Note: the PDK is modified. The flow below ran on ASAP7 with modified .lib files, in which the cells' delays, pin capacitances and power were randomly rescaled. The results are therefore not those of the original ASAP7. The other PDK files (.lef, .gds, wire RC) are unchanged.

==> src/rtl/rr_arb_2to1_pkg.sv <==
// Shared types and constants for the 2:1 round-robin arbiter.
package rr_arb_2to1_pkg;

    typedef enum logic [1:0] {
        IDLE  = 2'd0,
        GNT_A = 2'd1,
        GNT_B = 2'd2
    } arb_state_e;

    localparam logic SEL_A  = 1'b0;
    localparam logic SEL_B  = 1'b1;

    // Priority pointer encoding: which source wins a simultaneous request.
    localparam logic PRIO_A = 1'b0;
    localparam logic PRIO_B = 1'b1;

endpackage

==> src/rtl/rr_arb_2to1_burst_cnt.sv <==
// Per-grant burst counter; saturates at MAX-1 so it can never wrap.
module burst_cnt #(
    parameter int MAX = 4
) (
    input  logic clk,
    input  logic rst_n,
    input  logic clr,
    input  logic en,
    output logic max_hit
);

    localparam int W = $clog2(MAX + 1);
    localparam logic [W-1:0] LIMIT = W'(MAX - 1);

    logic [W-1:0] cnt_q;
    logic [W-1:0] cnt_d;

    always_comb begin
        cnt_d = cnt_q;
        if (clr) begin
            cnt_d = '0;
        end else if (en && (cnt_q != LIMIT)) begin
            cnt_d = cnt_q + W'(1);
        end
    end

    always_ff @(posedge clk or negedge rst_n) begin
        if (!rst_n) begin
            cnt_q <= '0;
        end else begin
            cnt_q <= cnt_d;
        end
    end

    assign max_hit = (cnt_q == LIMIT);

endmodule

==> src/rtl/rr_arb_2to1.sv <==
// Two-source round-robin arbiter with burst limit and registered mux select.
// Handshake: a source holds req high while it wants the path; its grant appears
// one edge later and is released on req low, last high, or burst limit.
module rr_arb_2to1
    import rr_arb_2to1_pkg::*;
#(
    parameter int MAX_BURST = 4
) (
    input  logic       clk,
    input  logic       rst_n,
    input  logic       req_a,
    input  logic       req_b,
    input  logic       last,
    output logic       gnt_a,
    output logic       gnt_b,
    output logic       sel,
    output logic       busy,
    output logic [1:0] state_dbg
);

    arb_state_e state_q, state_d;
    logic       prio_q, prio_d;
    logic       sel_q, sel_d;
    logic       max_hit;
    logic       rel;
    logic       enter_grant;
    logic       cnt_clr;
    logic       cnt_en;

    always_ff @(posedge clk or negedge rst_n) begin
        if (!rst_n) begin
            state_q <= IDLE;
            prio_q  <= PRIO_A;
            sel_q   <= SEL_A;
        end else begin
            state_q <= state_d;
            prio_q  <= prio_d;
            sel_q   <= sel_d;
        end
    end

    always_comb begin
        state_d     = state_q;
        rel         = 1'b0;
        enter_grant = 1'b0;
        unique case (state_q)
            IDLE: begin
                if (req_a && req_b) begin
                    state_d = (prio_q == PRIO_A) ? GNT_A : GNT_B;
                end else if (req_a) begin
                    state_d = GNT_A;
                end else if (req_b) begin
                    state_d = GNT_B;
                end
                enter_grant = (state_d != IDLE);
            end
            GNT_A: begin
                rel = !req_a || last || max_hit;
                if (rel) begin
                    // The other source wins on release; a lone holder is re-granted.
                    if (req_b)      state_d = GNT_B;
                    else if (req_a) state_d = GNT_A;
                    else            state_d = IDLE;
                    enter_grant = (state_d != IDLE);
                end
            end
            GNT_B: begin
                rel = !req_b || last || max_hit;
                if (rel) begin
                    if (req_a)      state_d = GNT_A;
                    else if (req_b) state_d = GNT_B;
                    else            state_d = IDLE;
                    enter_grant = (state_d != IDLE);
                end
            end
            default: state_d = IDLE;
        endcase

        prio_d = prio_q;
        if (enter_grant && (state_d == GNT_A)) prio_d = PRIO_B;
        if (enter_grant && (state_d == GNT_B)) prio_d = PRIO_A;

        // Select holds its last value through IDLE so the mux output stays stable.
        sel_d = sel_q;
        if (state_d == GNT_A) sel_d = SEL_A;
        if (state_d == GNT_B) sel_d = SEL_B;
    end

    always_comb begin
        gnt_a     = (state_q == GNT_A);
        gnt_b     = (state_q == GNT_B);
        busy      = gnt_a || gnt_b;
        sel       = sel_q;
        state_dbg = state_q;
    end

    assign cnt_clr = enter_grant || (state_d == IDLE);
    assign cnt_en  = (state_q != IDLE) && !cnt_clr;

    burst_cnt #(
        .MAX(MAX_BURST)
    ) u_burst (
        .clk    (clk),
        .rst_n  (rst_n),
        .clr    (cnt_clr),
        .en     (cnt_en),
        .max_hit(max_hit)
    );

endmodule

==> config.mk <==
export PLATFORM = asap7
export DESIGN_NAME = rr_arb_2to1
export DESIGN_NICKNAME = d
export VERILOG_FILES = /design/src/rtl/rr_arb_2to1_pkg.sv /design/src/rtl/rr_arb_2to1_burst_cnt.sv /design/src/rtl/rr_arb_2to1.sv
export SDC_FILE = /design/constraint.sdc
export NUM_CORES = 1
export LEC_CHECK = 0
export BUFFER_PORTS_ARGS = -buffer_cell BUFx2_ASAP7_75t_R
export CAP_MARGIN = 15
export CORE_AREA = 1 1 5.1 5.3
export CORNER = TC
export DETAILED_ROUTE_END_ITERATION = 6
export DIE_AREA = 0 0 6.1 6.3
export GPL_TIMING_DRIVEN = 0
export PLACE_DENSITY = 0.74
export SETUP_SLACK_MARGIN = 30.0
export SKIP_CTS_REPAIR_TIMING = 1
export SLEW_MARGIN = 20
export SYNTH_ARGS = -nofsm -noshare
export SYNTH_HDL_FRONTEND = slang
export SYNTH_SLANG_ARGS = --single-unit
export TC_NLDM_LIB_FILES = /design/modified/asap7sc7p5t_AO_RVT_TT_nldm_211120.lib /design/modified/asap7sc7p5t_INVBUF_RVT_TT_nldm_220122.lib /design/modified/asap7sc7p5t_OA_RVT_TT_nldm_211120.lib /design/modified/asap7sc7p5t_SIMPLE_RVT_TT_nldm_211120.lib /design/modified/asap7sc7p5t_SEQ_RVT_TT_nldm_220123.lib
==> constraint.sdc <==
# times in ps, capacitances in fF
create_clock -name clk -period 615 [get_ports clk]
set_input_delay 0 -clock clk [delete_from_list [all_inputs] [get_ports clk]]
set_output_delay 0 -clock clk [all_outputs]
set_load 2 [all_outputs]
==> asap7_excerpts/config.mk <==
# Excerpt of asap7/config.mk
# The design's config.mk overrides what is set with ?=.
export DONT_USE_CELLS          = *x1p*_ASAP7* *xp*_ASAP7*
export DONT_USE_CELLS          += SDF* ICG*
export MIN_ROUTING_LAYER       ?= M2
export MIN_CLK_ROUTING_LAYER   ?= M4
export MAX_ROUTING_LAYER       ?= M7
==> asap7_excerpts/tech.lef <==
# Excerpt of asap7/lef/asap7_tech_1x_201209.lef
LAYER M1
  TYPE ROUTING ;
  DIRECTION VERTICAL ;
  PITCH 0.036 ;
  WIDTH 0.018 ;
END M1
LAYER M2
  TYPE ROUTING ;
  DIRECTION HORIZONTAL ;
  WIDTH 0.018 ;
  PITCH 0.045 0.036 ;
END M2
LAYER M3
  TYPE ROUTING ;
  DIRECTION VERTICAL ;
  PITCH 0.036 ;
  WIDTH 0.018 ;
END M3
LAYER M4
  TYPE ROUTING ;
  DIRECTION HORIZONTAL ;
  PITCH 0.048 ;
  WIDTH 0.024 ;
END M4
LAYER M5
  TYPE ROUTING ;
  DIRECTION VERTICAL ;
  PITCH 0.048 ;
  WIDTH 0.024 ;
END M5
LAYER M6
  TYPE ROUTING ;
  DIRECTION HORIZONTAL ;
  PITCH 0.064 ;
  WIDTH 0.032 ;
END M6
LAYER M7
  TYPE ROUTING ;
  DIRECTION VERTICAL ;
  PITCH 0.064 ;
  WIDTH 0.032 ;
  TYPE ROUTING ;
  DIRECTION VERTICAL ;
END M7
# Excerpt of asap7/lef/asap7sc7p5t_28_R_1x_220121a.lef
SITE asap7sc7p5t
  CLASS CORE ;
  SIZE 0.054 BY 0.270 ;
END asap7sc7p5t
==> asap7_excerpts/setRC.tcl <==
# Excerpt of asap7/setRC.tcl
# kohm/um and fF/um, for estimates until the routed wires are extracted.
set_layer_rc -layer M2 -resistance 4.62311E-02 -capacitance 1.84542E-01
set_layer_rc -layer M3 -resistance 3.63251E-02 -capacitance 1.53955E-01
set_layer_rc -layer M4 -resistance 2.03083E-02 -capacitance 1.89434E-01
set_layer_rc -layer M5 -resistance 1.93005E-02 -capacitance 1.71593E-01
set_layer_rc -layer M6 -resistance 1.18619E-02 -capacitance 1.76146E-01
set_layer_rc -layer M7 -resistance 1.25311E-02 -capacitance 1.47030E-01
set_wire_rc -signal -resistance 3.23151E-02 -capacitance 1.73323E-01
set_wire_rc -clock -resistance 5.13971E-02 -capacitance 1.44549E-01
==> asap7_excerpts/modified/cells.lib <==
/* modified .lib: these are not the original PDK's values */
/* An excerpt, not the whole library; the values are the modified ones that the flow read. Cells:
   for some kinds of gate, the type with the most instances after synthesis (run 1). Some cells of
   the worst setup path after synthesis (run 1) are included. Delay tables are given for some arcs
   of that path, cut to the rows and columns near its slews and loads. Where several tables fit an
   arc's edges, the slowest sets its delay; tables that set no delay on this path are left out.
   Further tables are examples, with their first few index points only. Units and nominal
   conditions, the same in each file, are given once. Everything else is left out. */
/* /design/modified/asap7sc7p5t_AO_RVT_TT_nldm_211120.lib (modified) */
library (asap7sc7p5t_AO_RVT_TT_nldm_211120) {
  delay_model : table_lookup;
  capacitive_load_unit (1,ff);
  leakage_power_unit : "1pW";
  time_unit : "1ps";
  voltage_unit : "1V";
  input_threshold_pct_fall : 50;
  input_threshold_pct_rise : 50;
  nom_voltage : 0.7;
  output_threshold_pct_fall : 50;
  output_threshold_pct_rise : 50;
  slew_lower_threshold_pct_fall : 10;
  slew_lower_threshold_pct_rise : 10;
  slew_upper_threshold_pct_fall : 90;
  slew_upper_threshold_pct_rise : 90;
  lu_table_template (delay_template_7x7_x1) {
    variable_1 : input_net_transition;
    variable_2 : total_output_net_capacitance;
  }
  cell (AO21x1_ASAP7_75t_R) {
    area : 0.08748;
    leakage_power () {
      value : 217.186;
    }
    pin (Y) {
      direction : output;
      function : "(A1 * A2) + (B)";
    }
    pin (A1) {
      direction : input;
      capacitance : 0.461501;
      rise_capacitance : 0.461501;
      fall_capacitance : 0.454408;
    }
    pin (A2) {
      direction : input;
      capacitance : 0.473117;
      rise_capacitance : 0.473117;
      fall_capacitance : 0.472776;
    }
    pin (B) {
      direction : input;
      capacitance : 0.473712;
      rise_capacitance : 0.468543;
      fall_capacitance : 0.473712;
    }
  }
  cell (AO221x1_ASAP7_75t_R) {
    area : 0.1458;
    pin (Y) {
      direction : output;
      function : "(A1 * A2) + (B1 * B2) + (C)";
      timing () {
        related_pin : "C";
        timing_sense : positive_unate;
        timing_type : combinational;
        when : "(A1 * !A2 * B1 * !B2)";
        cell_fall (delay_template_7x7_x1) {
          index_1 ("5, 10, 20");
          index_2 ("0.72, 1.44, 2.88");
          values ( \
            "24.3486, 27.3225, 32.2514", \
            "25.3768, 28.3638, 33.3057", \
            "27.4162, 30.4169, 35.3511" \
          );
        }
      }
    }
    pin (A1) {
      direction : input;
      capacitance : 0.391685;
      rise_capacitance : 0.385884;
      fall_capacitance : 0.391685;
    }
    pin (A2) {
      direction : input;
      capacitance : 0.363213;
      rise_capacitance : 0.361375;
      fall_capacitance : 0.363213;
    }
    pin (B1) {
      direction : input;
      capacitance : 0.429804;
      rise_capacitance : 0.429645;
      fall_capacitance : 0.429804;
    }
    pin (B2) {
      direction : input;
      capacitance : 0.402512;
      rise_capacitance : 0.402512;
      fall_capacitance : 0.397906;
    }
    pin (C) {
      direction : input;
      capacitance : 0.399776;
      rise_capacitance : 0.394459;
      fall_capacitance : 0.399776;
    }
  }
}
/* /design/modified/asap7sc7p5t_INVBUF_RVT_TT_nldm_220122.lib (modified) */
library (asap7sc7p5t_INVBUF_RVT_TT_nldm_211120) {
  lu_table_template (delay_template_7x7_x1) {
    variable_1 : input_net_transition;
    variable_2 : total_output_net_capacitance;
  }
  cell (BUFx6f_ASAP7_75t_R) {
    area : 0.1458;
    leakage_power () {
      value : 839.008;
    }
    pin (Y) {
      direction : output;
      function : "A";
      timing () {
        related_pin : "A";
        timing_sense : positive_unate;
        timing_type : combinational;
        cell_fall (delay_template_7x7_x1) {
          index_1 ("10, 20");
          index_2 ("2.88, 5.76");
          values ( \
            "17.3321, 19.5375", \
            "20.8352, 23.0093" \
          );
        }
      }
    }
    pin (A) {
      direction : input;
      capacitance : 1.14273;
      rise_capacitance : 1.14161;
      fall_capacitance : 1.14273;
    }
  }
  cell (INVx1_ASAP7_75t_R) {
    area : 0.04374;
    leakage_power () {
      value : 68.0412;
    }
    pin (Y) {
      direction : output;
      function : "!A";
    }
    pin (A) {
      direction : input;
      capacitance : 0.576533;
      rise_capacitance : 0.576533;
      fall_capacitance : 0.576272;
    }
  }
  cell (INVx5_ASAP7_75t_R) {
    area : 0.10206;
    pin (Y) {
      direction : output;
      function : "!A";
      timing () {
        related_pin : "A";
        timing_sense : negative_unate;
        timing_type : combinational;
        cell_fall (delay_template_7x7_x1) {
          index_1 ("20, 40, 80");
          index_2 ("2.88, 5.76");
          values ( \
            "8.54912, 11.3096", \
            "11.1408, 15.0045", \
            "14.3911, 19.7017" \
          );
        }
      }
    }
    pin (A) {
      direction : input;
      capacitance : 2.70397;
      rise_capacitance : 2.70346;
      fall_capacitance : 2.70397;
    }
  }
}
/* /design/modified/asap7sc7p5t_OA_RVT_TT_nldm_211120.lib (modified) */
library (asap7sc7p5t_OA_RVT_TT_nldm_211120) {
  lu_table_template (delay_template_7x7_x1) {
    variable_1 : input_net_transition;
    variable_2 : total_output_net_capacitance;
  }
  power_lut_template (power_template_7x7_x1) {
    variable_1 : input_transition_time;
    variable_2 : total_output_net_capacitance;
  }
  cell (OA211x2_ASAP7_75t_R) {
    area : 0.11664;
    leakage_power () {
      value : 308.97;
    }
    pin (Y) {
      direction : output;
      function : "(A1 * B * C) + (A2 * B * C)";
      internal_power () {
        related_pin : "C";
        when : "(!A1 * A2 * B)";
        rise_power (power_template_7x7_x1) {
          index_1 ("5, 10, 20");
          index_2 ("1.44, 2.88");
          values ( \
            "0.207994, 0.214826", \
            "0.205816, 0.212802", \
            "0.204264, 0.210714" \
          );
        }
      }
    }
    pin (A1) {
      direction : input;
      capacitance : 0.414878;
      rise_capacitance : 0.410655;
      fall_capacitance : 0.414878;
    }
    pin (A2) {
      direction : input;
      capacitance : 0.439372;
      rise_capacitance : 0.439153;
      fall_capacitance : 0.439372;
    }
    pin (B) {
      direction : input;
      capacitance : 0.33474;
      rise_capacitance : 0.33474;
      fall_capacitance : 0.329417;
    }
    pin (C) {
      direction : input;
      capacitance : 0.343786;
      rise_capacitance : 0.343786;
      fall_capacitance : 0.336478;
    }
  }
  cell (OAI21x1_ASAP7_75t_R) {
    area : 0.11664;
    pin (Y) {
      direction : output;
      function : "(!A1 * !A2) + (!B)";
      timing () {
        related_pin : "A2";
        timing_sense : negative_unate;
        timing_type : combinational;
        cell_rise (delay_template_7x7_x1) {
          index_1 ("5, 10");
          index_2 ("0.72, 1.44, 2.88");
          values ( \
            "9.09234, 11.5881, 16.541", \
            "10.288, 12.7907, 17.7612" \
          );
        }
      }
    }
    pin (A1) {
      direction : input;
      capacitance : 0.94554;
      rise_capacitance : 0.94554;
      fall_capacitance : 0.932493;
    }
    pin (A2) {
      direction : input;
      capacitance : 0.809622;
      rise_capacitance : 0.809622;
      fall_capacitance : 0.809559;
    }
    pin (B) {
      direction : input;
      capacitance : 1.06309;
      rise_capacitance : 1.06127;
      fall_capacitance : 1.06309;
    }
  }
}
/* /design/modified/asap7sc7p5t_SIMPLE_RVT_TT_nldm_211120.lib (modified) */
library (asap7sc7p5t_SIMPLE_RVT_TT_nldm_211120) {
  lu_table_template (delay_template_7x7_x1) {
    variable_1 : input_net_transition;
    variable_2 : total_output_net_capacitance;
  }
  power_lut_template (power_template_7x7_x1) {
    variable_1 : input_transition_time;
    variable_2 : total_output_net_capacitance;
  }
  cell (AND2x2_ASAP7_75t_R) {
    area : 0.08748;
    leakage_power () {
      value : 209.7;
    }
    pin (Y) {
      direction : output;
      function : "(A * B)";
      internal_power () {
        related_pin : "B";
        rise_power (power_template_7x7_x1) {
          index_1 ("5, 10");
          index_2 ("1.44, 2.88, 5.76");
          values ( \
            "0.129572, 0.135438, 0.141444", \
            "0.127069, 0.132871, 0.139015" \
          );
        }
      }
    }
    pin (A) {
      direction : input;
      capacitance : 0.512326;
      rise_capacitance : 0.512326;
      fall_capacitance : 0.498309;
    }
    pin (B) {
      direction : input;
      capacitance : 0.557901;
      rise_capacitance : 0.557586;
      fall_capacitance : 0.557901;
    }
  }
  cell (AND3x1_ASAP7_75t_R) {
    area : 0.08748;
    pin (Y) {
      direction : output;
      function : "(A * B * C)";
      timing () {
        related_pin : "B";
        timing_sense : positive_unate;
        timing_type : combinational;
        cell_fall (delay_template_7x7_x1) {
          index_1 ("10, 20");
          index_2 ("0.72, 1.44");
          values ( \
            "14.2333, 16.5598", \
            "17.1897, 19.5215" \
          );
        }
      }
    }
    pin (A) {
      direction : input;
      capacitance : 0.62514;
      rise_capacitance : 0.624448;
      fall_capacitance : 0.62514;
    }
    pin (B) {
      direction : input;
      capacitance : 0.586196;
      rise_capacitance : 0.586196;
      fall_capacitance : 0.573567;
    }
    pin (C) {
      direction : input;
      capacitance : 0.585427;
      rise_capacitance : 0.585427;
      fall_capacitance : 0.571634;
    }
  }
  cell (NAND2x1_ASAP7_75t_R) {
    area : 0.08748;
    leakage_power () {
      value : 186.12;
    }
    pin (Y) {
      direction : output;
      function : "(!A) + (!B)";
      timing () {
        related_pin : "A";
        timing_sense : negative_unate;
        timing_type : combinational;
        cell_rise (delay_template_7x7_x1) {
          index_1 ("5, 10, 20");
          index_2 ("0.72, 1.44, 2.88");
          values ( \
            "12.1412, 15.6093, 22.3737", \
            "14.1482, 17.7302, 24.472", \
            "18.4283, 21.9428, 28.7681" \
          );
        }
      }
    }
    pin (A) {
      direction : input;
      capacitance : 1.04959;
      rise_capacitance : 1.04959;
      fall_capacitance : 1.01121;
    }
    pin (B) {
      direction : input;
      capacitance : 1.04975;
      rise_capacitance : 1.04817;
      fall_capacitance : 1.04975;
    }
  }
  cell (NOR2x1_ASAP7_75t_R) {
    area : 0.08748;
    leakage_power () {
      value : 77.9597;
    }
    pin (Y) {
      direction : output;
      function : "(!A * !B)";
      timing () {
        related_pin : "A";
        timing_sense : negative_unate;
        timing_type : combinational;
        cell_rise (delay_template_7x7_x1) {
          index_1 ("5, 10, 20");
          index_2 ("0.72, 1.44");
          values ( \
            "7.59685, 9.89336", \
            "8.8276, 11.1422", \
            "10.7817, 13.3573" \
          );
        }
      }
    }
    pin (A) {
      direction : input;
      capacitance : 1.00136;
      rise_capacitance : 0.963743;
      fall_capacitance : 1.00136;
    }
    pin (B) {
      direction : input;
      capacitance : 1.01718;
      rise_capacitance : 1.01718;
      fall_capacitance : 1.01471;
    }
  }
  cell (OR2x2_ASAP7_75t_R) {
    area : 0.08748;
    leakage_power () {
      value : 144.179;
    }
    pin (Y) {
      direction : output;
      function : "(A) + (B)";
      timing () {
        related_pin : "A";
        timing_sense : positive_unate;
        timing_type : combinational;
        cell_rise (delay_template_7x7_x1) {
          index_1 ("5, 10, 20");
          index_2 ("1.44, 2.88");
          values ( \
            "15.139, 17.8995", \
            "16.5825, 19.356", \
            "19.3378, 22.0755" \
          );
        }
      }
    }
    pin (A) {
      direction : input;
      capacitance : 0.395239;
      rise_capacitance : 0.386457;
      fall_capacitance : 0.395239;
    }
    pin (B) {
      direction : input;
      capacitance : 0.406196;
      rise_capacitance : 0.406196;
      fall_capacitance : 0.405256;
    }
  }
  cell (TIEHIx1_ASAP7_75t_R) {
    area : 0.04374;
    leakage_power () {
      value : 1.72736;
    }
    pin (H) {
      direction : output;
      function : "1";
    }
  }
  cell (XOR2x2_ASAP7_75t_R) {
    area : 0.16038;
    leakage_power () {
      value : 236.902;
    }
    pin (Y) {
      direction : output;
      function : "(A * !B) + (!A * B)";
      timing () {
        related_pin : "A";
        timing_sense : positive_unate;
        timing_type : combinational;
        when : "!B";
        cell_rise (delay_template_7x7_x1) {
          index_1 ("5, 10");
          index_2 ("1.44, 2.88, 5.76");
          values ( \
            "22.3974, 26.1959, 32.7059", \
            "23.5703, 27.3662, 33.8761" \
          );
        }
      }
    }
    pin (A) {
      direction : input;
      capacitance : 0.837962;
      rise_capacitance : 0.763624;
      fall_capacitance : 0.837962;
    }
    pin (B) {
      direction : input;
      capacitance : 0.884548;
      rise_capacitance : 0.884548;
      fall_capacitance : 0.877547;
    }
  }
}
/* /design/modified/asap7sc7p5t_SEQ_RVT_TT_nldm_220123.lib (modified) */
library (asap7sc7p5t_SEQ_RVT_TT_nldm_220123) {
  lu_table_template (delay_template_7x7) {
    variable_1 : input_net_transition;
    variable_2 : total_output_net_capacitance;
  }
  power_lut_template (passive_power_template_7x1) {
    variable_1 : input_transition_time;
  }
  cell (DFFASRHQNx1_ASAP7_75t_R) {
    area : 0.37908;
    leakage_power () {
      value : 308.754;
    }
    pin (QN) {
      direction : output;
      function : "IQN";
      timing () {
        related_pin : "CLK";
        timing_sense : non_unate;
        timing_type : rising_edge;
        cell_rise (delay_template_7x7) {
          index_1 ("5, 10, 20");
          index_2 ("2.88, 5.76, 11.52");
          values ( \
            "68.9017, 83.8552, 109.59", \
            "70.7342, 85.6887, 111.424", \
            "74.2995, 89.2488, 115.006" \
          );
        }
      }
    }
    pin (CLK) {
      direction : input;
      capacitance : 0.435125;
      rise_capacitance : 0.435125;
      fall_capacitance : 0.43343;
      internal_power () {
        when : "(!D * !RESETN * !SETN * !QN)";
        rise_power (passive_power_template_7x1) {
          index_1 ("5, 10");
          values ( \
            "0.323087, 0.319571" \
          );
        }
      }
    }
    pin (D) {
      direction : input;
      capacitance : 0.527978;
      rise_capacitance : 0.527978;
      fall_capacitance : 0.52523;
    }
    pin (RESETN) {
      direction : input;
      capacitance : 0.695403;
      rise_capacitance : 0.695403;
      fall_capacitance : 0.693085;
    }
    pin (SETN) {
      direction : input;
      capacitance : 1.01468;
      rise_capacitance : 1.01261;
      fall_capacitance : 1.01468;
    }
    ff (IQN,IQNN) {
      clear : "!SETN";
      clocked_on : "CLK";
      next_state : "!D";
      preset : "!RESETN";
    }
  }
}
# results with the modified .lib
* Use of the excerpt's cells after synthesis (run 1) *
instances and area
  cell type         number  total area (um2)
  DFFASRHQNx1       7       2.654
  OA211x2           4       0.467
  INVx1             4       0.175
  AND2x2            3       0.262
  NAND2x1           3       0.262
  OAI21x1           2       0.233
  AND3x1            2       0.175
  AO21x1            2       0.175
  NOR2x1            2       0.175
  OR2x2             2       0.175
  XOR2x2            1       0.160
  AO221x1           1       0.146
  BUFx6f            1       0.146
  INVx5             1       0.102
  TIEHIx1           1       0.044
  other types (12)  13      1.545
  total             49      6.896

* Slew, load and delay along the worst setup path after synthesis (run 1) *
Ideal clock, no wire load.

start of the path
  kind = reg2reg
  launch clock arrival = 0.0 ps

arcs
  cell type    pins       transitions   input slew (ps)  load (fF)  arc delay (ps)  arrival at the output (ps)
  DFFASRHQNx1  CLK to QN  rise to rise  0.0              5.55       80.9            80.9
  INVx5        A to Y     rise to fall  65.2             3.88       14.9            95.8
  AND2x4       A to Y     fall to fall  17.2             4.13       21.8            117.6
  AND3x1       B to Y     fall to fall  11.4             0.40       13.6            131.2
  AO221x1      C to Y     fall to fall  5.5              1.14       26.2            157.4
  BUFx6f       A to Y     fall to fall  12.5             1.33       17.0            174.4
  OAI21x1      A2 to Y    fall to rise  6.1              0.53       8.7             183.1

at the end point
  arrival time = 183.1 ps
  required time = 588.9 ps
  setup slack = 405.7 ps

# results with the modified .lib
==> results of run 1 <==
==> flip-flops by register name, indices dropped and copies added (netlist names) <==
name,flops
prio_q,1
sel,1
state_dbg,2
u_burst.cnt_q,3
==> how the worst max path moves through the flow <==
stage | from | endpoint | cells past startpoint
3_5_place_dp | state_dbg[1] | sel | 4
5_1_grt | state_dbg[1] | busy | 5
3_3_place_gp | state_dbg[1] | sel | 4
4_1_cts | state_dbg[1] | busy | 5
6_report | u_burst.cnt_q[0] | prio_q | 5
2_1_floorplan | state_dbg[1] | sel | 6
==> kinds of logic after synthesis <==
family | count (synthesis) | synth area share
and+or+nand+nor | 16 | 0.2178
xor gates and xnor gates | 1 | 0.02326
DFF | 7 | 0.3848
buffers and inverters | 10 | 0.1015
AOI/OAI and AO/OA | 14 | 0.2664
other | 1 | 0.006342
==> stage by stage <==
step,util,cells,hold slack [ps],worst slack [ps]
finish,0.5653,102,1.892,398.4
global placement,0.5298,94,-3.729,397.9
detailed placement,0.5298,94,-3.296,398.2
global route,0.5653,102,1.479,393.1
floorplan,-,55,-22.43,405.7
CTS,0.5476,98,-44.00,398.8
==> worst max-delay path: stages (launching register included) <==
cell and delay [ps]:
DFFASRHQNx1 76, OR2x2 28, OA211x2 30, AO221x2 31
NAND2x1 13, OA21x2 21
==> cell usage in the layout, fill, tap and decap left out, types with 2 or more instances in the layout <==
| master | n |
|---|---|
| INVx1 | 4 |
| OR2x2 | 2 |
| TIEHIx1 | 7 |
| AND2x2 | 3 |
| DFFASRHQNx1 | 7 |
| OAI21x1 | 2 |
| NAND2x1 | 3 |
| AND3x1 | 2 |
| NOR2x1 | 2 |
| OA211x2 | 4 |
| BUFx2 | 18 |
| AO21x1 | 2 |
| INVx2 | 2 |
==> per-layer routing <==
layer,GRT usage,up-vias,part of all wire
M7,0,-,0
M6,0,0,0
M5,0.009793,0,0.017
M4,0.02752,6,0.11
M3,0.08299,29,0.52
M2,0.07988,274,0.34
M1,-,206,-
==> power breakdown <==
part	switching [mW]	total, mW	internal [mW]	leakage [nW]
Combinational	0.0178	0.0402	0.0223	7.96
Clock	0.00464	0.00974	0.00510	0.559
Sequential	0.00661	0.0279	0.0213	1.22
Total	0.0291	0.0779	0.0488	9.74
==> layout make-up <==
| type | instances | area share |
|---|---|---|
| Tie cell | 7 | 0.03302 |
| Timing Repair Buffer | 13 | 0.1022 |
| Inverter | 7 | 0.04245 |
| Tap cell | 30 | 0.09434 |
| Multi-Input combinational cell | 31 | 0.3774 |
| Clock buffer | 4 | 0.03145 |
| Buffer | 3 | 0.03302 |
| Sequential cell | 7 | 0.2862 |
==> summary.txt, run 1 <==
Run status
  • Status: completed

Detailed routing
  • DRC viols: 0
  • First-pass detailed-route iteration total: 2
  • Total length of routed wires: between 100 and 150 microns
  • Routed len/inst: ~1.2 microns
  • WL M4: approximately 13 microns
  • M3 WL: 62 microns
  • Vias/cell: around 5.0
  • Wl on M2: ~40 microns
  • Via count: 515
  • Antenna Nets Post-Route: 0
  • Initial DRC Count: 15

Yosys
  • Top post-synthesis cells by count: 7 x DFFASRHQNx1, 4 x INVx1, 4 x OA211x2
  • Synthesized cell area: 6.896 sq um
  • Ranking of synthesized cells by area: DFFASRHQNx1 38%, OA211x2 6.8%, AND2x2 3.8%
  • Post-synthesis cell type count: 27
  • Syn. warnings: 1
  • Yosys top cell area share: 0.3848
  • Syn Area/Cell: 0.1407 sq um
  • Post-synth top area cell: DFFASRHQNx1
  • Cell with the most instances after synthesis: DFFASRHQNx1
  • Yosys reg bits: 7
  • Mapped Cells: just under 50
  • Ys flop type: DFFASRHQNx1
  • Register area share after synthesis: 0.3848
  • Async set-reset flop share out of synthesis: 1.000

Worst setup path
  • Worst R2R End: prio_q
  • RR Startpoint: u_burst.cnt_q[0]
  • Required time of the critical path: approximately 630 ps
  • FF-to-FF path depth: 5
  • Signal arrival time at the worst endpoint: approximately 230 ps
  • CP Capture Type: flip-flop
  • CP max FO: 4
  • Setup CP Type: reg2reg
  • R2R Setup Slk: between 300 and 400 ps
  • Worst setup SP type: flip-flop

GRT
  • GRT overflow: 0
  • Total Routing Usage GR: 0.04088
  • First-pass GRT wire length: approximately 200 microns
  • Largest net degree at the start of global routing: 8
  • Vias in the first global route: between 400 and 500

Clock network
  • CTS Root Cell: BUFx2
  • Worst skew pair latency: 35 ps
  • H-tree lvl count: 1
  • Sinks on Clock Net: 7
  • Reg clk slew, reported paths: 15 ps
  • Num CTS Buffers: 3
  • CTS max path bufs: 2
  • CTS tree: built

Placement
  • RePlAce Congestion: ~0.47
  • HPWL Detailed: about 97 microns
  • Port buffer count: 9
  • Total placed instance area: between 8 and 9 sq um

Final layout
  • Final Cell Area: 9.273 sq um
  • Area growth syn-to-layout: 34.47%
  • Ant diodes: 0
  • Share of cells above drive strength 1: 0.5278
  • # nets final: 78
  • Reg area: about 2.7 sq um
  • Multi-input gate area: around 3.5 sq um
  • # fillers: 102

Floorplanning
  • Placeable Area: ~16 sq um
  • Site Rows: 15
  • DIE AREA: 38.43 sq um
  • Die H: 6.300 microns
  • Top Ports: 11
  • Die Span X: 6.100 microns
  • Starting Density: 0.4204

Power and ir drop
  • Pwr Total: ~0.08 mW
  • Pwr/cell area: between 8000 and 9000 mW/mm^2
  • Pleak: between 9 and 10 nW
  • Peak supply drop: between 2000 and 2500 uV

Worst hold path
  • Worst min-delay path class: in2async

STA
  • Worst-Margin Slew: 75.08 ps
  • Slew Limit Headroom: 0.7654
  • Fin. max-slew vios: 0
  • Max frequency: about 4600 MHz
  • Final Hold Fails: 0
  • Layout Skew: approximately 2.1 ps
  • RSZ-0062 raised after global routing: no
  • Final setup viols: 0
  • Final min period: between 200 and 250 ps
  • Setup TNS: 0 ps
  • Final period util: 0.3522

Job
  • Max Cap Violations: 0
(Power assumes the default switching activity.)
==> inputs of run 2 (changes only) <==
==> constraint.sdc (replaced) <==
# times in ps, capacitances in fF
create_clock -name clk -period 220 [get_ports clk]
set_input_delay 0 -clock clk [delete_from_list [all_inputs] [get_ports clk]]
set_output_delay 0 -clock clk [all_outputs]
set_load 2 [all_outputs]
# results with the modified .lib
==> run 2 against run 1 <==
Clock-buffer cell count unchanged. Non-clock buffer count is 6 higher. Maximum frequency grew 0.65%. Sequential power increased to 2.5 times the previous value. Combinational power grew to 3.4 times the previous value. Worst hold slack is essentially flat. Global-route usage increased by 0.14 points. Flip-flop and latch count unchanged. Worst setup slack got worse by 390 ps. Sequential share of layout area down 1.8 points. Power grew to 3.0 times the previous value. Critical path type unchanged. Critical endpoint unchanged. Largest cell class unchanged.
==> summary.txt, run 2 (same netlist as run 1, synthesis figures left out) <==
Run status
  • Status: completed

Worst setup path
  • CP max FO: 4 (unchanged)
  • CP Cell Sequence: OR2x2 > OA211x2 > AO221x2 > NAND2x1 > OA21x2
  • Crit path max-delay cell type: DFFASRHQNx1
  • Crit path max-delay family: compound AO/OA/AOI/OAI gates
  • Worst setup SP type: flip-flop
  • Buf/Inv on CP: 0 (unchanged)
  • Required time of the critical path: 238 ps (-395 ps)
  • CP Capture Type: flip-flop
  • Signal arrival time at the worst endpoint: 233 ps (-2 ps)
  • Setup CP Type: reg2reg
  • Max incr delay on CP: 76 ps (about the same)

STA
  • Final period util: 0.9782 (+0.6260)
  • RSZ-0062 raised after global routing: yes
  • Setup TNS: 0 ps (unchanged)
  • Final Hold Fails: 0 (unchanged)
  • Layout Skew: 1.740 ps (-0.3464 ps)
  • Worst-Margin Slew: 44.82 ps (-30.26 ps)
  • Slew Limit Headroom: 0.8600 (+0.09457)
  • Final setup viols: 0 (unchanged)
  • Final worst setup slack: 4.801 ps (-393.6 ps)
  • Final min period: 215.2 ps (-1.389 ps)
  • Max frequency: 4647 MHz (+0.65%)
  • Fin. max-slew vios: 0 (unchanged)

GRT
  • First-pass GRT wire length: 204 microns (+2.0%)
  • Vias in the first global route: 503 (+3.3%)
  • Largest net degree at the start of global routing: 8 (unchanged)
  • GRT overflow: 0 (unchanged)
  • Total Routing Usage GR: 0.04225 (+0.001366)

Final layout
  • Share of cells above drive strength 1: 0.5641 (+0.03632)
  • Area growth syn-to-layout: 43.56%
  • # nets final: 84 (+7.7%)
  • Max reg flops: 3 (unchanged)
  • Ant diodes: 0 (unchanged)
  • Commonest non-fill, non-tap cells in the layout: 19 x BUFx2, 7 x DFFASRHQNx1, 7 x TIEHIx1
  • Top reg by flops: u_burst.cnt_q
  • Commonest non-fill, non-tap cell in the layout: BUFx2

Floorplanning
  • Die H: 6.300 microns (unchanged)
  • Site Rows: 15 (unchanged)
  • Top Ports: 11 (unchanged)
  • Starting Density: 0.4204 (unchanged)
  • Die Span X: 6.100 microns (unchanged)
  • Placeable Area: 16.40 sq um (unchanged)
  • DIE AREA: 38.43 sq um (unchanged)

Clock network
  • CTS tree: built
  • CTS Root Cell: BUFx2
  • H-tree lvl count: 1 (unchanged)
  • Reg clk slew, reported paths: 14 ps (about the same)
  • Num CTS Buffers: 3 (unchanged)
  • Sinks on Clock Net: 7 (unchanged)
  • Worst skew pair latency: 36 ps (about the same)
  • CTS max path bufs: 2 (unchanged)

Detailed routing
  • Initial DRC Count: 11 (-4)
  • Vias/cell: 4.963 (-1.7%)
  • Via count: 536 (+4.1%)
  • DRC viols: 0 (unchanged)
  • Antenna Nets Post-Route: 0 (unchanged)
  • Routed len/inst: 1.120 microns (-4.0%)
  • First-pass detailed-route iteration total: 2 (unchanged)
  • Total length of routed wires: 121 microns (+1.7%)

Power and ir drop
  • Pwr Total: 0.2325 mW (+200%)
  • Pwr/cell area: 23,480 mW/mm^2 (+180%)
  • Peak supply drop: 6417 uV (+210%)
  • Pleak: 11.79 nW (+21%)

Placement
  • Port buffer count: 9 (unchanged)
  • RePlAce Congestion: 0.4883 (+3.5%)
  • HPWL Detailed: 92.70 microns (-4.0%)
  • Dpl ws: 4.748 ps (-393.4 ps)

Worst hold path
  • Worst min-delay path class: in2reg

Job
  • Max Cap Violations: 0 (unchanged)
run 2: cell count changes in the layout (fill, tap and decap cells not counted), sizes merged:
cell  before  now
BUF       20   26
run 2: final timing paths:
kind	from	end	slack, ps	cells after the start
worst max-delay path	u_burst.cnt_q[0]	prio_q	5	5
worst min-delay path	req_a	sel	2	4
worst max register to register	u_burst.cnt_q[0]	prio_q	5	5
worst min register to register	sel	sel	57	1
max in group asynchronous	rst_n	u_burst.cnt_q[2]	188	5
min in group asynchronous	rst_n	prio_q	17	5
run 2: final cells by class:
| cell class | count | area (sq um) |
|---|---|---|
| fill | 108 | 6.503 |
| multi-input combinational | 31 | 3.499 |
| sequential | 7 | 2.654 |
| timing repair buffer | 19 | 1.575 |
| tap | 30 | 0.8748 |
| inverter | 7 | 0.3937 |
| buffer | 3 | 0.3062 |
| tie | 7 | 0.3062 |
| clock buffer | 4 | 0.2916 |
run 2: stage by stage:
step                      area (sq um)  cells  hold slack [ps]  utilization
after CTS                        8.981     98           -43.80       0.5476
after global routing             9.900    108            3.159       0.6036
after global placement           8.690     94           -3.555       0.5298
after detailed placement         8.690     94           -3.532       0.5298
final                            9.900    108            1.917       0.6036
after floorplan                  7.159     55           -22.43            -
run 2: power breakdown:
| group | switching [mW] | internal (mW) |
|---|---|---|
| Clock | 0.0129 | 0.0142 |
| Sequential | 0.0103 | 0.0596 |
| Combinational | 0.0613 | 0.0742 |
| Total | 0.0845 | 0.148 |
run 2: routing by layer:
metal  up-vias  part of all wire  track usage  wire, microns
M5           0             0.033      0.01523              4
M7           -                 0            0              0
M3          30              0.49      0.07730             59
M2         279              0.36      0.08628             44
M1         218                 -            -              -
M4           9             0.099      0.03096             12
M6           0                 0            0              0
run 2: tightest hold or removal path, cell delays in order:
cell and delay [ps]:
BUFx3 17, OAI21x1 9, AOI211x1 17, OAI21x1 9
==> inputs of run 3 (changes only) <==
--- a/config.mk
+++ b/config.mk
@@ -7,12 +7,12 @@
 export LEC_CHECK = 0
 export BUFFER_PORTS_ARGS = -buffer_cell BUFx2_ASAP7_75t_R
 export CAP_MARGIN = 15
-export CORE_AREA = 1 1 5.1 5.3
+export CORE_MARGIN = 1
+export CORE_UTILIZATION = 40
 export CORNER = TC
 export DETAILED_ROUTE_END_ITERATION = 6
-export DIE_AREA = 0 0 6.1 6.3
 export GPL_TIMING_DRIVEN = 0
-export PLACE_DENSITY = 0.74
+export PLACE_DENSITY = 0.72
 export SETUP_SLACK_MARGIN = 30.0
 export SKIP_CTS_REPAIR_TIMING = 1
 export SLEW_MARGIN = 20
# results with the modified .lib
==> run 3 against run 2 <==
Non-clock buffer count is 1 lower. Critical endpoint unchanged. Worst setup slack gained 5.2 ps. Critical path type unchanged. Sequential share of layout area grew 0.12 points. Final area shrank 0.44%. Utilization down 1.1 points. Sequential power is 3.1% higher. Power up 0.83%. First-iteration DRC count did not move. Wire length grew 0.83%. Flip-flop and latch count did not move. Global-route usage is 0.25 points higher.
==> summary.txt, run 3 (same netlist as run 1, synthesis figures left out) <==
Run status
  • Status: completed

Floorplanning
  • DIE AREA: 37.85 sq um (-1.5%)
  • Site Rows: 15 (unchanged)
  • Die Span X: 6.152 microns (+0.85%)
  • Die H: 6.152 microns (-2.3%)
  • Starting Density: 0.4149 (-0.005540)
  • Top Ports: 11 (unchanged)
  • Placeable Area: 16.62 sq um (+1.3%)

Worst setup path
  • Crit path max-delay family: compound AO/OA/AOI/OAI gates
  • RR Startpoint: u_burst.cnt_q[0]
  • R2R Setup Slk: 10 ps (+5 ps)
  • Setup CP Type: reg2reg
  • CP max FO: 3 (-1)
  • FF-to-FF path depth: 5 (unchanged)
  • Max incr delay on CP: 71 ps (-5 ps)
  • Worst R2R End: prio_q
  • CP Cell Sequence: OR2x2 > OA211x2 > AO221x2 > NAND2x1 > OA21x2
  • Worst setup SP type: flip-flop
  • Signal arrival time at the worst endpoint: 228 ps (-5 ps)
  • Crit path max-delay cell type: DFFASRHQNx1
  • CP Capture Type: flip-flop
  • Buf/Inv on CP: 0 (unchanged)
  • WP depth: 5 (unchanged)
  • Required time of the critical path: 238 ps (about the same)

Clock network
  • CTS tree: built
  • Sinks on Clock Net: 7 (unchanged)
  • CTS max path bufs: 2 (unchanged)
  • Worst skew pair latency: 36 ps (about the same)
  • H-tree lvl count: 1 (unchanged)
  • Reg clk slew, reported paths: 14 ps (about the same)
  • CTS Root Cell: BUFx2
  • Num CTS Buffers: 3 (unchanged)

Detailed routing
  • Initial DRC Count: 11 (unchanged)
  • Vias/cell: 4.869 (-1.9%)
  • Antenna Nets Post-Route: 0 (unchanged)
  • DRC viols: 0 (unchanged)
  • Total length of routed wires: 122 microns (+0.83%)
  • Via count: 521 (-2.8%)
  • Routed len/inst: 1.140 microns (+1.8%)
  • First-pass detailed-route iteration total: 3 (+1)

STA
  • RSZ-0062 raised after global routing: yes
  • Max frequency: 4761 MHz (+2.5%)
  • Final min period: 210.0 ps (-5.152 ps)
  • Worst-Margin Slew: 61.63 ps (+16.81 ps)
  • Final worst setup slack: 9.953 ps (+5.152 ps)
  • Final period util: 0.9548 (-0.02342)
  • Fin. max-slew vios: 0 (unchanged)
  • Layout Skew: 1.855 ps (+0.1155 ps)
  • Setup TNS: 0 ps (unchanged)
  • Worst hold slack: 1.503 ps (-0.4142 ps)
  • Final Hold Fails: 0 (unchanged)
  • Final setup viols: 0 (unchanged)
  • Slew Limit Headroom: 0.8074 (-0.05253)

Power and ir drop
  • Pwr/cell area: 23,780 mW/mm^2 (+1.3%)
  • Pleak: 12.03 nW (+2.0%)
  • Pwr Total: 0.2344 mW (+0.83%)
  • Peak supply drop: 6481 uV (+0.99%)

Final layout
  • Share of cells above drive strength 1: 0.5584 (-0.005661)
  • Top reg by flops: u_burst.cnt_q
  • Commonest non-fill, non-tap cells in the layout: 16 x BUFx2, 7 x DFFASRHQNx1, 7 x TIEHIx1, 6 x BUFx3
  • Reg area: 2.654 sq um (unchanged)
  • # fillers: 101 (-6.5%)
  • Multi-input gate area: 3.499 sq um (unchanged)
  • Commonest non-fill, non-tap cell in the layout: BUFx2
  • Area growth syn-to-layout: 42.92%
  • Ant diodes: 0 (unchanged)
  • Max reg flops: 3 (unchanged)
  • # nets final: 83 (-1.2%)
  • Final Cell Area: 9.856 sq um (-0.44%)

GRT
  • Vias in the first global route: 479 (-4.8%)
  • GRT overflow: 0 (unchanged)
  • First-pass GRT wire length: 192 microns (-5.9%)
  • Total Routing Usage GR: 0.04470 (+0.002451)
  • Largest net degree at the start of global routing: 8 (unchanged)

Placement
  • Total placed instance area: 8.690 sq um (unchanged)
  • RePlAce Congestion: 0.4913 (+0.61%)
  • Dpl ws: 2.548 ps (-2.199 ps)
  • HPWL Detailed: 96.50 microns (+4.1%)
  • Port buffer count: 9 (unchanged)

Worst hold path
  • Worst min-delay path class: in2async

Job
  • Max Cap Violations: 0 (unchanged)
run 3: cell types whose count changed in the layout (fill, tap and decap cells not counted), sizes merged:
cell  change
BUF       -1
run 3: cell type report:
type	count	area share
Multi-Input combinational cell	31	0.3550
Sequential cell	7	0.2692
Timing Repair Buffer	18	0.1538
Tap cell	30	0.08876
Inverter	7	0.03994
Buffer	3	0.03254
Tie cell	7	0.03107
Clock buffer	4	0.02959
run 3: worst max-delay path by stage:
stage / start / to / slack, ps
3_3_place_gp: state_dbg[1] / sel / 3
2_1_floorplan: state_dbg[1] / sel / 11
4_1_cts: u_burst.cnt_q[0] / prio_q / 3
6_report: u_burst.cnt_q[0] / prio_q / 10
5_1_grt: u_burst.cnt_q[0] / prio_q / 5
3_5_place_dp: state_dbg[1] / sel / 3
run 3: report_power, final:
| group | internal, mW | total, mW | leakage, nW | switching, mW |
|---|---|---|---|---|
| combinational | 0.0762 | 0.135 | 10.2 | 0.0591 |
| sequential | 0.0596 | 0.0721 | 1.22 | 0.0125 |
| clock | 0.0142 | 0.0268 | 0.559 | 0.0126 |
| total | 0.150 | 0.234 | 12.0 | 0.0843 |
run 3: through the flow:
step	util	instances
3_5_place_dp	0.5228	94
4_1_cts	0.5404	98
3_3_place_gp	0.5228	94
5_1_grt	0.5930	107
2_1_floorplan	-	55
6_report	0.5930	107
run 3: per-layer routing:
metal	wire, microns	vias to the layer above	track usage	part of all wire
M1	-	216	-	-
M2	45	272	0.08874	0.37
M3	61	25	0.08296	0.50
M4	12	8	0.03428	0.098
M5	3	0	0.01578	0.025
M6	0	0	0	0
M7	0	-	0	0
run 3: worst reg2reg max path: cells and delay by family, from the launching register on:
family,cells,stage delay [ps]
flip-flops,1,71
AO/OA/AOI/OAI,3,81
AND/OR/NAND/NOR,2,40
